===== config.mk =====
export PLATFORM = ihp-sg13g2
export DESIGN_NAME = kavach_threat_response_ctrl
export DESIGN_NICKNAME = d
export VERILOG_FILES = /design/src/rtl/kavach_threat_response_ctrl.sv
export SDC_FILE = /design/constraint.sdc
export NUM_CORES = 1
export LEC_CHECK = 0
export ABC_AREA = 0
export BUFFER_PORTS_ARGS = -buffer_cell sg13g2_buf_1
export CORE_UTILIZATION = 40
export DETAILED_ROUTE_END_ITERATION = 10
export PLACE_DENSITY = 0.61
export RECOVER_POWER = 100
export SYNTH_ARGS = -nofsm -noshare
export SYNTH_HDL_FRONTEND = slang
export SYNTH_SLANG_ARGS = --single-unit

===== constraint.sdc =====
create_clock -name clk -period 2.7 [get_ports clk]
set_input_delay 0.54 -clock clk [delete_from_list [all_inputs] [get_ports clk]]
set_output_delay 0.54 -clock clk [all_outputs]
set_load 0.005 [all_outputs]

===== src/rtl/kavach_threat_response_ctrl.sv =====
// Threat escalation controller: drives irq / cpu_halt / key_zeroize from the
// execution monitor's severity stream and keeps a small FWFT event log.
module kavach_threat_response_ctrl #(
  parameter int unsigned PC_WIDTH       = 32,
  parameter int unsigned LOG_DEPTH      = 8,
  parameter int unsigned TS_WIDTH       = 16,
  parameter int unsigned ALERT_PERSIST  = 16,
  parameter int unsigned LOCK_PERSIST   = 8,
  parameter int unsigned LOCK_STRIKES   = 3,
  parameter int unsigned QUIET_CYCLES   = 64,
  parameter int unsigned RECOVER_CYCLES = 32,
  parameter bit          UNLOCK_EN      = 1'b1
) (
  input  logic                        clk,
  input  logic                        rst_n,
  input  logic                        monitor_ready,
  input  logic [1:0]                  severity,
  input  logic [5:0]                  anomaly_vec,
  input  logic [PC_WIDTH-1:0]         last_bad_pc,
  input  logic                        sw_ack,
  input  logic                        sw_clear_lock,
  input  logic                        log_pop,
  output logic [2:0]                  threat_state,
  output logic                        irq,
  output logic                        cpu_halt,
  output logic                        key_zeroize,
  output logic [1:0]                  strike_cnt,
  output logic                        log_valid,
  output logic [PC_WIDTH-1:0]         log_pc,
  output logic [5:0]                  log_vec,
  output logic [1:0]                  log_sev,
  output logic [TS_WIDTH-1:0]         log_ts,
  output logic [$clog2(LOG_DEPTH):0]  log_count,
  output logic                        log_overflow
);

  localparam int unsigned AW    = $clog2(LOG_DEPTH);
  localparam int unsigned CNT_W = $clog2(ALERT_PERSIST + QUIET_CYCLES + LOCK_PERSIST + RECOVER_CYCLES + 1);

  typedef enum logic [2:0] {
    ST_IDLE     = 3'd0,
    ST_ALERT    = 3'd1,
    ST_CONTAIN  = 3'd2,
    ST_LOCKDOWN = 3'd3,
    ST_RECOVER  = 3'd4
  } state_t;

  typedef struct packed {
    logic [TS_WIDTH-1:0] ts;
    logic [1:0]          sev;
    logic [5:0]          vec;
    logic [PC_WIDTH-1:0] pc;
  } entry_t;

  state_t              state_r, next_state_s;
  logic [1:0]          sev_q_s;
  logic [CNT_W-1:0]    persist_cnt_r, quiet_cnt_r, lock_cnt_r, rec_cnt_r;
  logic                irq_r, halt_r, zeroize_r;
  logic [1:0]          strike_r;

  entry_t              log_mem_r [LOG_DEPTH];
  logic [AW-1:0]       wr_ptr_r, rd_ptr_r;
  logic [AW:0]         count_r;
  logic                overflow_r;
  logic [5:0]          vec_d_r;
  logic [TS_WIDTH-1:0] ts_r;
  logic                push_s, pop_s, full_s, accept_s, drop_s;

  assign sev_q_s = monitor_ready ? severity : 2'd0;

  // Escalation next-state decision from the qualified severity.
  always_comb begin
    next_state_s = state_r;
    case (state_r)
      ST_IDLE: begin
        if (sev_q_s == 2'd3)      next_state_s = ST_CONTAIN;
        else if (sev_q_s != 2'd0) next_state_s = ST_ALERT;
        else                      next_state_s = ST_IDLE;
      end
      ST_ALERT: begin
        if (sev_q_s == 2'd3)
          next_state_s = ST_CONTAIN;
        else if (sev_q_s == 2'd2 && persist_cnt_r == CNT_W'(ALERT_PERSIST - 32'd1))
          next_state_s = ST_CONTAIN;
        else if (sev_q_s == 2'd0 && (sw_ack || quiet_cnt_r == CNT_W'(QUIET_CYCLES - 32'd1)))
          next_state_s = ST_IDLE;
        else
          next_state_s = ST_ALERT;
      end
      ST_CONTAIN: begin
        // A strike count already at the limit forces lockdown one cycle after entry.
        if ({30'd0, strike_r} >= LOCK_STRIKES)
          next_state_s = ST_LOCKDOWN;
        else if (sev_q_s == 2'd3 && lock_cnt_r == CNT_W'(LOCK_PERSIST - 32'd1))
          next_state_s = ST_LOCKDOWN;
        else if (sw_ack && sev_q_s == 2'd0)
          next_state_s = ST_RECOVER;
        else
          next_state_s = ST_CONTAIN;
      end
      ST_LOCKDOWN: begin
        if (UNLOCK_EN && sw_clear_lock && sev_q_s == 2'd0) next_state_s = ST_RECOVER;
        else                                               next_state_s = ST_LOCKDOWN;
      end
      ST_RECOVER: begin
        if (sev_q_s != 2'd0)                                       next_state_s = ST_CONTAIN;
        else if (rec_cnt_r == CNT_W'(RECOVER_CYCLES - 32'd1))      next_state_s = ST_IDLE;
        else                                                       next_state_s = ST_RECOVER;
      end
      default: next_state_s = ST_IDLE;
    endcase
  end

  // State register, per-state counters, strike count and Moore outputs.
  always_ff @(posedge clk or negedge rst_n) begin
    if (!rst_n) begin
      state_r       <= ST_IDLE;
      persist_cnt_r <= '0;
      quiet_cnt_r   <= '0;
      lock_cnt_r    <= '0;
      rec_cnt_r     <= '0;
      strike_r      <= 2'd0;
      irq_r         <= 1'b0;
      halt_r        <= 1'b0;
      zeroize_r     <= 1'b0;
    end else begin
      state_r   <= next_state_s;
      irq_r     <= (next_state_s == ST_ALERT) || (next_state_s == ST_CONTAIN) || (next_state_s == ST_LOCKDOWN);
      halt_r    <= (next_state_s == ST_CONTAIN) || (next_state_s == ST_LOCKDOWN);
      zeroize_r <= (next_state_s == ST_LOCKDOWN) && (state_r != ST_LOCKDOWN);
      if (next_state_s != state_r) begin
        persist_cnt_r <= '0;
        quiet_cnt_r   <= '0;
        lock_cnt_r    <= '0;
        rec_cnt_r     <= '0;
      end else begin
        persist_cnt_r <= (state_r == ST_ALERT && sev_q_s == 2'd2) ? persist_cnt_r + CNT_W'(1) : '0;
        quiet_cnt_r   <= (state_r == ST_ALERT && sev_q_s == 2'd0) ? quiet_cnt_r + CNT_W'(1) : '0;
        lock_cnt_r    <= (state_r == ST_CONTAIN && sev_q_s == 2'd3) ? lock_cnt_r + CNT_W'(1) : '0;
        rec_cnt_r     <= (state_r == ST_RECOVER) ? rec_cnt_r + CNT_W'(1) : '0;
      end
      if (state_r == ST_LOCKDOWN && next_state_s == ST_RECOVER)
        strike_r <= 2'd0;
      else if (next_state_s == ST_CONTAIN && state_r != ST_CONTAIN && strike_r != 2'd3)
        strike_r <= strike_r + 2'd1;
      else
        strike_r <= strike_r;
    end
  end

  assign threat_state = state_r;
  assign irq          = irq_r;
  assign cpu_halt     = halt_r;
  assign key_zeroize  = zeroize_r;
  assign strike_cnt   = strike_r;

  assign push_s   = monitor_ready && ((anomaly_vec & ~vec_d_r) != 6'd0);
  assign pop_s    = log_pop && (count_r != '0);
  assign full_s   = (count_r == (AW+1)'(LOG_DEPTH));
  // When full, a simultaneous pop frees the slot the push needs.
  assign accept_s = push_s && (!full_s || pop_s);
  assign drop_s   = push_s && !accept_s;

  // Event log storage, pointers, occupancy, overflow flag and timestamp.
  always_ff @(posedge clk or negedge rst_n) begin
    if (!rst_n) begin
      for (int i = 0; i < LOG_DEPTH; i++) log_mem_r[i] <= '0;
      wr_ptr_r   <= '0;
      rd_ptr_r   <= '0;
      count_r    <= '0;
      overflow_r <= 1'b0;
      vec_d_r    <= 6'd0;
      ts_r       <= '0;
    end else begin
      vec_d_r <= anomaly_vec;
      ts_r    <= ts_r + TS_WIDTH'(1);
      if (accept_s) begin
        log_mem_r[wr_ptr_r] <= '{ts: ts_r, sev: severity, vec: anomaly_vec, pc: last_bad_pc};
        wr_ptr_r            <= wr_ptr_r + AW'(1);
      end
      if (pop_s) rd_ptr_r <= rd_ptr_r + AW'(1);
      case ({accept_s, pop_s})
        2'b10:   count_r <= count_r + (AW+1)'(1);
        2'b01:   count_r <= count_r - (AW+1)'(1);
        default: count_r <= count_r;
      endcase
      if (drop_s)      overflow_r <= 1'b1;
      else if (sw_ack) overflow_r <= 1'b0;
      else             overflow_r <= overflow_r;
    end
  end

  assign log_valid    = (count_r != '0);
  assign log_count    = count_r;
  assign log_overflow = overflow_r;
  assign log_pc       = log_mem_r[rd_ptr_r].pc;
  assign log_vec      = log_mem_r[rd_ptr_r].vec;
  assign log_sev      = log_mem_r[rd_ptr_r].sev;
  assign log_ts       = log_mem_r[rd_ptr_r].ts;

endmodule


==> summary.txt, run 1 <==
Worst hold path
  • Hold crit path type: flop to flop
  • Hold Path Depth: 1

Synthesis
  • Register bit total from synthesis: 516
  • Share of the synthesized area in the top cell type: 57.6%
  • Leading post-synthesis cells by cell area: dfrbpq_1 (58%), mux2_1 (21%), mux4_1 (9.7%), buf_16 (3.0%), buf_1 (1.9%)
  • Top_reg_cell synth: dfrbpq_1
  • Register area share after synthesis: 57.6%
  • Syn_area_per_cell: 28.2 um^2
  • Syn Inst Count: 1555
  • Post-Syn Area: 43900 um^2
  • Area leader, netlist: dfrbpq_1
  • Ys Warns: 1
  • Syn_nets: 1601
  • Synth cell count leaders: dfrbpq_1 (516), mux2_1 (506), buf_1 (116)
  • Cell with the most instances after synthesis: dfrbpq_1
  • Synth cell types: 34

STA
  • Worst slew pin tran: 0.509 ns
  • Max_slew headroom: 79.7%
  • Worst clock skew: 0.0364 ns
  • Max-fanout violation count: 1
  • Final Hold Vio Count: 0
  • Max Slew Vio Count: 0
  • Endpoints failing setup: 0
  • RSZ-0062 raised after global routing: no
  • Fmax: 411 MHz
  • Final min period: 2.43 ns
  • Crit share post-route: 90.1%
  • Setup Total Neg Slack: 0 ns

Run
  • Maxcap violations: 0

Power and ir drop
  • Leak: 4.18 uW
  • Peak supply drop: 11.9 mV
  • Tot Pwr: 30200 uW
  • Pwr dens: 627 nW/um^2

Placement
  • Placer congestion estimate: 0.488
  • DP HPWL: 53.3 mm
  • Port Buffers: 115

Critical path
  • Startpoint types: primary input
  • Worst endpoint required time: 2.90 ns
  • Crit path max fanout: 8
  • Crit path DAT: 2.63 ns
  • Worst setup EP type: flop
  • CP Class: primary input to flop
  • Worst R2R Path Depth: 8

Final layout
  • Area Growth Syn to Fin: 9.61%
  • Reg area: 25300 um^2
  • Diode count: 0
  • Nets: 1863
  • Multi-input logic area: 15700 um^2
  • Number of fill cells in the layout: 5928
  • Share of cells above drive strength 1: 5.73%

Route
  • Drt initial violations: 495
  • Vias: 13082
  • Mean number of vias per cell: 7.14
  • DRC violations left: 0
  • TritonRoute pass-1 iters: 4
  • Post-DRT Antenna Nets: 0
  • Routed wire length: 74.8 mm
  • Wire per inst: 40.8 um

Global route
  • Initial antenna violation count: 0
  • Largest net degree at the start of global routing: 17
  • Vias in the first global route: 14933
  • First-pass GRT wire length: 114 mm
  • Total gr overflow: 0
  • GR Util All Layers: 7.28%

CTS
  • Clock root buffer: buf_16
  • Clk Latency, worst-skew pair: 0.35 ns
  • Htree depth: 4
  • Post-CTS setup buffer count: 0
  • Clk slew on worst S/H paths: 0.02 ns
  • CTS tree: done
  • Clock tree buffer depth: 3
  • Clock sink count: 516
  • Post_cts resized: 0
  • CTS hold repair buffers: 0
  • Num CTS Buffers: 82

Floorplan
  • Die area: 134000 um^2
  • Starting Density: 40.4%
  • Num rows: 87
  • Core box area: 109000 um^2
  • I/O pin count: 116
  • Tap cells: 0
  • Die Width: 366 um
  • DIE HEIGHT: 366 um

Outcome
  • Status: complete, but fails checks
  • Failing checks: fanout limit
-- state kept, by name (all words and copies together) (netlist names) --
| name | flops |
|---|---|
| irq | 1 |
| key_zeroize | 1 |
| lock_cnt_r | 7 |
| log_count | 4 |
| log_mem_r | 448 |
| log_overflow | 1 |
| persist_cnt_r | 7 |
| quiet_cnt_r | 7 |
| rd_ptr_r | 3 |
| rec_cnt_r | 7 |
| strike_cnt | 2 |
| threat_state | 3 |
| ts_r | 16 |
| vec_d_r | 6 |
| wr_ptr_r | 3 |
-- worst max-delay path, stage by stage --
cell and delay (ns):
buf_1 0.07, nor2b_1 0.08, nor4_1 0.44, a21oi_1 0.27, buf_1 0.17, nand4_1 0.16, buf_1 0.29, buf_1 0.36
mux2_1 0.24
-- logic make-up (layout without fill, tap and decap cells) --
logic type / Yosys count / after routing / share of synthesized area (%)
DFF: 516 / 516 / 57.6
buffers and inverters: 206 / 482 / 6.71
xor gates and xnor gates: 46 / 46 / 1.52
muxes: 618 / 618 / 30.6
and+or+nand+nor: 142 / 142 / 2.90
AOI/OAI and AO/OA: 27 / 27 / 0.681
-- path summary, 6_finish.rpt --
kind                                      start                          to  slack (ns)
setup / recovery                 anomaly_vec[4]  log_mem_r[413]$_DFFE_PN0P_        0.27
hold / removal               ts_r[15]$_DFF_PN0_          ts_r[15]$_DFF_PN0_        0.29
setup reg to reg           vec_d_r[4]$_DFF_PN0_  log_mem_r[413]$_DFFE_PN0P_        0.41
hold reg to reg              ts_r[15]$_DFF_PN0_          ts_r[15]$_DFF_PN0_        0.29
max in group asynchronous                 rst_n  log_mem_r[300]$_DFFE_PN0P_        1.02
min in group asynchronous                 rst_n  log_mem_r[321]$_DFFE_PN0P_        0.78
-- layer usage --
layer   part of all wire (%)  wire length (um)  vias up  GRT usage [%]
Metal1                     -                 -     6660              -
Metal2                    51             38400     6348           16.8
Metal3                    48             35800       72           12.6
Metal4                  0.78               583        2              0
Metal5                 0.020                15        -              0
-- power breakdown --
part           internal [uW]  switching, uW
Combinational           4610           2670
Clock                   5210           2420
Sequential             14200           1030
Total                  24000           6120
-- cell type report --
type,count,area share [%]
flip-flops and latches,516,52.5
multi-input cells,833,32.5
clock buffers,97,9.14
repair buffers,364,5.56
inverters,20,0.226
clock inverters,1,0.0226
-- layout by cell type, fill, tap and decap left out --
| cell | instances |
|---|---|
| a21o_1 | 5 |
| a21oi_1 | 6 |
| a221oi_1 | 4 |
| a22oi_1 | 5 |
| and2_1 | 7 |
| and3_1 | 3 |
| and4_1 | 6 |
| buf_1 | 357 |
| buf_16 | 97 |
| buf_2 | 5 |
| buf_4 | 1 |
| buf_8 | 1 |
| dfrbpq_1 | 516 |
| inv_1 | 20 |
| inv_4 | 1 |
| mux2_1 | 506 |
| mux4_1 | 112 |
| nand2_1 | 26 |
| nand2b_1 | 7 |
| nand3_1 | 19 |
| nand3b_1 | 2 |
| nand4_1 | 8 |
| nor2_1 | 33 |
| nor2b_1 | 11 |
| nor3_1 | 13 |
| nor4_1 | 4 |
| o21ai_1 | 7 |
| or2_1 | 2 |
| or3_1 | 1 |
| xnor2_1 | 25 |
| xor2_1 | 21 |
-- metrics by stage --
| step | hold slack [ns] | worst slack (ns) | cell area [um^2] | utilization, % | instances |
|---|---|---|---|---|---|
| finish | 0.286 | 0.267 | 48100 | 44.3 | 1831 |
| global route | 0.142 | 0.0788 | 48100 | 44.3 | 1831 |
| CTS | 0.250 | 0.325 | 48400 | 44.5 | 1831 |
| detailed placement | 0.278 | 0.370 | 44000 | 40.4 | 1733 |
| global placement | 0.274 | 0.413 | 44000 | 40.4 | 1733 |
| floorplan | 0.267 | 0.986 | 43900 | - | 1555 |
Power figures use the tool's default switching activity.
==> inputs of run 2 (changes only) <==
--- a/config.mk
+++ b/config.mk
@@ -8,9 +8,10 @@
 export ABC_AREA = 0
 export BUFFER_PORTS_ARGS = -buffer_cell sg13g2_buf_1
 export CORE_UTILIZATION = 40
+export CTS_BUF_LIST = sg13g2_buf_16
 export DETAILED_ROUTE_END_ITERATION = 10
-export PLACE_DENSITY = 0.61
-export RECOVER_POWER = 100
+export PLACE_DENSITY = 0.63
+export RECOVER_POWER = 25
 export SYNTH_ARGS = -nofsm -noshare
 export SYNTH_HDL_FRONTEND = slang
 export SYNTH_SLANG_ARGS = --single-unit
==> constraint.sdc (replaced) <==
create_clock -name clk -period 2.2 [get_ports clk]
set_input_delay 0.44 -clock clk [delete_from_list [all_inputs] [get_ports clk]]
set_output_delay 0.44 -clock clk [all_outputs]
set_load 0.005 [all_outputs]
==> summary.txt, run 2 (synthesized netlist as in run 1, its figures left out) <==
Placement
  • Dpl ws: 0.159 ns (-0.211 ns)
  • Placed Cells: 1765 (+1.8%)
  • Placed inst area: 44700 um^2 (+1.8%)
  • DP HPWL: 54.1 mm (+1.5%)
  • Port Buffers: 115 (unchanged)
  • Placer congestion estimate: 0.490 (+0.35%)

CTS
  • Clock root buffer: buf_16
  • Post_cts resized: 0 (unchanged)
  • CTS tree: done
  • Num CTS Buffers: 82 (unchanged)
  • Clk Latency, worst-skew pair: 0.33 ns (-0.02 ns)
  • Clk slew on worst S/H paths: 0.03 ns (about the same)
  • CTS hold repair buffers: 0 (unchanged)
  • Clock sink count: 516 (unchanged)
  • Post-CTS setup buffer count: 0 (unchanged)
  • Htree depth: 4 (unchanged)
  • Clock tree buffer depth: 3 (unchanged)

Power and ir drop
  • Leak: 4.16 uW (-0.54%)
  • Pint: 29700 uW (+23%)
  • NetSw: 7530 uW (+23%)
  • Clock network fraction of design power: 25.1% (-0.2 points)
  • Pwr dens: 761 nW/um^2 (+22%)
  • Tot Pwr: 37200 uW (+23%)
  • Sw Ratio: 20.2% (-0.047 points)
  • Combinational power share: 24.6% (+0.5 points)
  • Peak supply drop: 13.3 mV (+12%)
  • Sequential Power Share: 50.3% (-0.3 points)

Run
  • Maxcap violations: 0 (unchanged)

Global route
  • Initial antenna violation count: 0 (unchanged)
  • GRT Metal2 Usage: 16.6% (-0.23 points)
  • Largest net degree at the start of global routing: 17 (unchanged)
  • Metal3 Use GR: 12.7% (+0.030 points)
  • Total gr overflow: 0 (unchanged)
  • Most used routing layer in global routing: Metal2
  • Routing usage on Metal4: 0% (unchanged)
  • First-pass GRT wire length: 113 mm (-0.71%)
  • Vias in the first global route: 15017 (+0.56%)
  • GR Util All Layers: 7.24% (-0.043 points)

Critical path
  • Cell Chain, Critical Path: buf_8 -> buf_4 -> buf_2 -> mux4_1 -> mux2_1 -> buf_1
  • Crit path max fanout: 8 (unchanged)
  • Worst setup EP type: primary output
  • Startpoint types: flop
  • Worst endpoint required time: 1.76 ns (-1.14 ns)
  • Buf/Inv on CP: 4 (unchanged)
  • Crit-path max cell delay: 0.28 ns (-0.16 ns)
  • Crit path max-delay cell type: mux4_1
  • CP Class: flop to primary output
  • Crit path DAT: 1.57 ns (-1.06 ns)
  • Crit path max-delay family: buffers and inverters

STA
  • Final worst setup slack: 0.192 ns (-0.0749 ns)
  • Final min period: 2.01 ns
  • RSZ-0062 raised after global routing: no
  • Max_slew headroom: 77.8% (-1.9 points)
  • Crit share post-route: 91.3%
  • Worst slew pin tran: 0.558 ns (+0.0486 ns)
  • Max-fanout violation count: 1 (unchanged)
  • Endpoints failing setup: 0 (unchanged)
  • Fmax: 498 MHz
  • Final Hold Vio Count: 0 (unchanged)
  • Setup Total Neg Slack: 0 ns (unchanged)
  • Max Slew Vio Count: 0 (unchanged)
  • Worst clock skew: 0.0100 ns (-0.0264 ns)

Floorplan
  • Tap cells: 0 (unchanged)
  • Starting Density: 40.4% (unchanged)
  • I/O pin count: 116 (unchanged)
  • Num rows: 87 (unchanged)
  • Core box area: 109000 um^2 (unchanged)
  • Die Width: 366 um (unchanged)
  • Die area: 134000 um^2 (unchanged)
  • DIE HEIGHT: 366 um (unchanged)

Final layout
  • Finished Cell Area: 48900 um^2 (+1.5%)
  • Commonest non-fill, non-tap cell in the layout: dfrbpq_1
  • Biggest regs: log_mem_r x448, ts_r x16
  • Final std cells w/o fill: 1863 (+1.7%)
  • Share of cells above drive strength 1: 11.1% (+5.3 points)
  • Area Growth Syn to Fin: 11.3%
  • Largest Register: log_mem_r
  • Max reg flops: 448 (unchanged)
  • Number of fill cells in the layout: 5861 (-1.1%)
  • Diode count: 0 (unchanged)
  • Nets: 1895 (+1.7%)
  • Most frequent cells in the layout: dfrbpq_1 (516), mux2_1 (506), buf_1 (293)

Route
  • Vias: 13051 (-0.24%)
  • TritonRoute pass-1 iters: 4 (unchanged)
  • Wire per inst: 40.0 um (-2.1%)
  • Mean number of vias per cell: 7.01 (-2.0%)
  • Drt initial violations: 489 (-1.2%)
  • Routed wire length: 74.5 mm (-0.39%)
  • Post-DRT Antenna Nets: 0 (unchanged)
  • DRC violations left: 0 (unchanged)

Outcome
  • Status: complete, but fails checks
  • Failing checks: fanout limit

Worst hold path
  • Hold crit path type: primary input to flop
-- run 2: layer usage --
layer   vias up  wire length [um]
Metal2     6241             38300
Metal5        -                 0
Metal3       74             35700
Metal1     6736                 -
Metal4        0               490
-- run 2: layout make-up --
type	count	area, um^2	share of cell area [%]
clock buffers	97	4400	9.00
clock inverters	1	10.9	0.0223
inverters	20	109	0.223
multi-input cells	833	15700	32.1
flip-flops and latches	516	25300	51.7
repair buffers	396	3390	6.94
-- run 2: path summary, 6_finish.rpt --
check	cells past startpoint	endpoint	start	slack, ns
worst max-delay path	6	log_pc[30]	rd_ptr_r[0]$_DFFE_PN0P_	0.19
worst min-delay path	1	vec_d_r[3]$_DFF_PN0_	anomaly_vec[3]	0.21
worst max register to register	7	log_mem_r[411]$_DFFE_PN0P_	log_count[2]$_DFFE_PN0P_	0.41
worst min register to register	1	ts_r[15]$_DFF_PN0_	ts_r[15]$_DFF_PN0_	0.28
max in group asynchronous	4	log_mem_r[342]$_DFFE_PN0P_	rst_n	0.81
min in group asynchronous	1	log_mem_r[372]$_DFFE_PN0P_	rst_n	0.53
-- run 2: power groups by stage --
| stage | Clock [uW] | Combinational [uW] | Sequential, uW |
|---|---|---|---|
| floorplan | 0 | 7380 | 18300 |
| global placement | 0 | 9250 | 18700 |
| detailed placement | 0 | 9320 | 18800 |
| CTS | 9430 | 9380 | 18700 |
| global route | 9750 | 9910 | 19000 |
| finish | 9350 | 9160 | 18700 |
-- run 2: metrics by stage --
step,hold slack (ns),utilization [%]
after global routing,0.143,44.9
after CTS,0.145,45.2
after global placement,0.278,41.1
after floorplan,0.267,-
after detailed placement,0.274,41.1
final,0.211,44.9
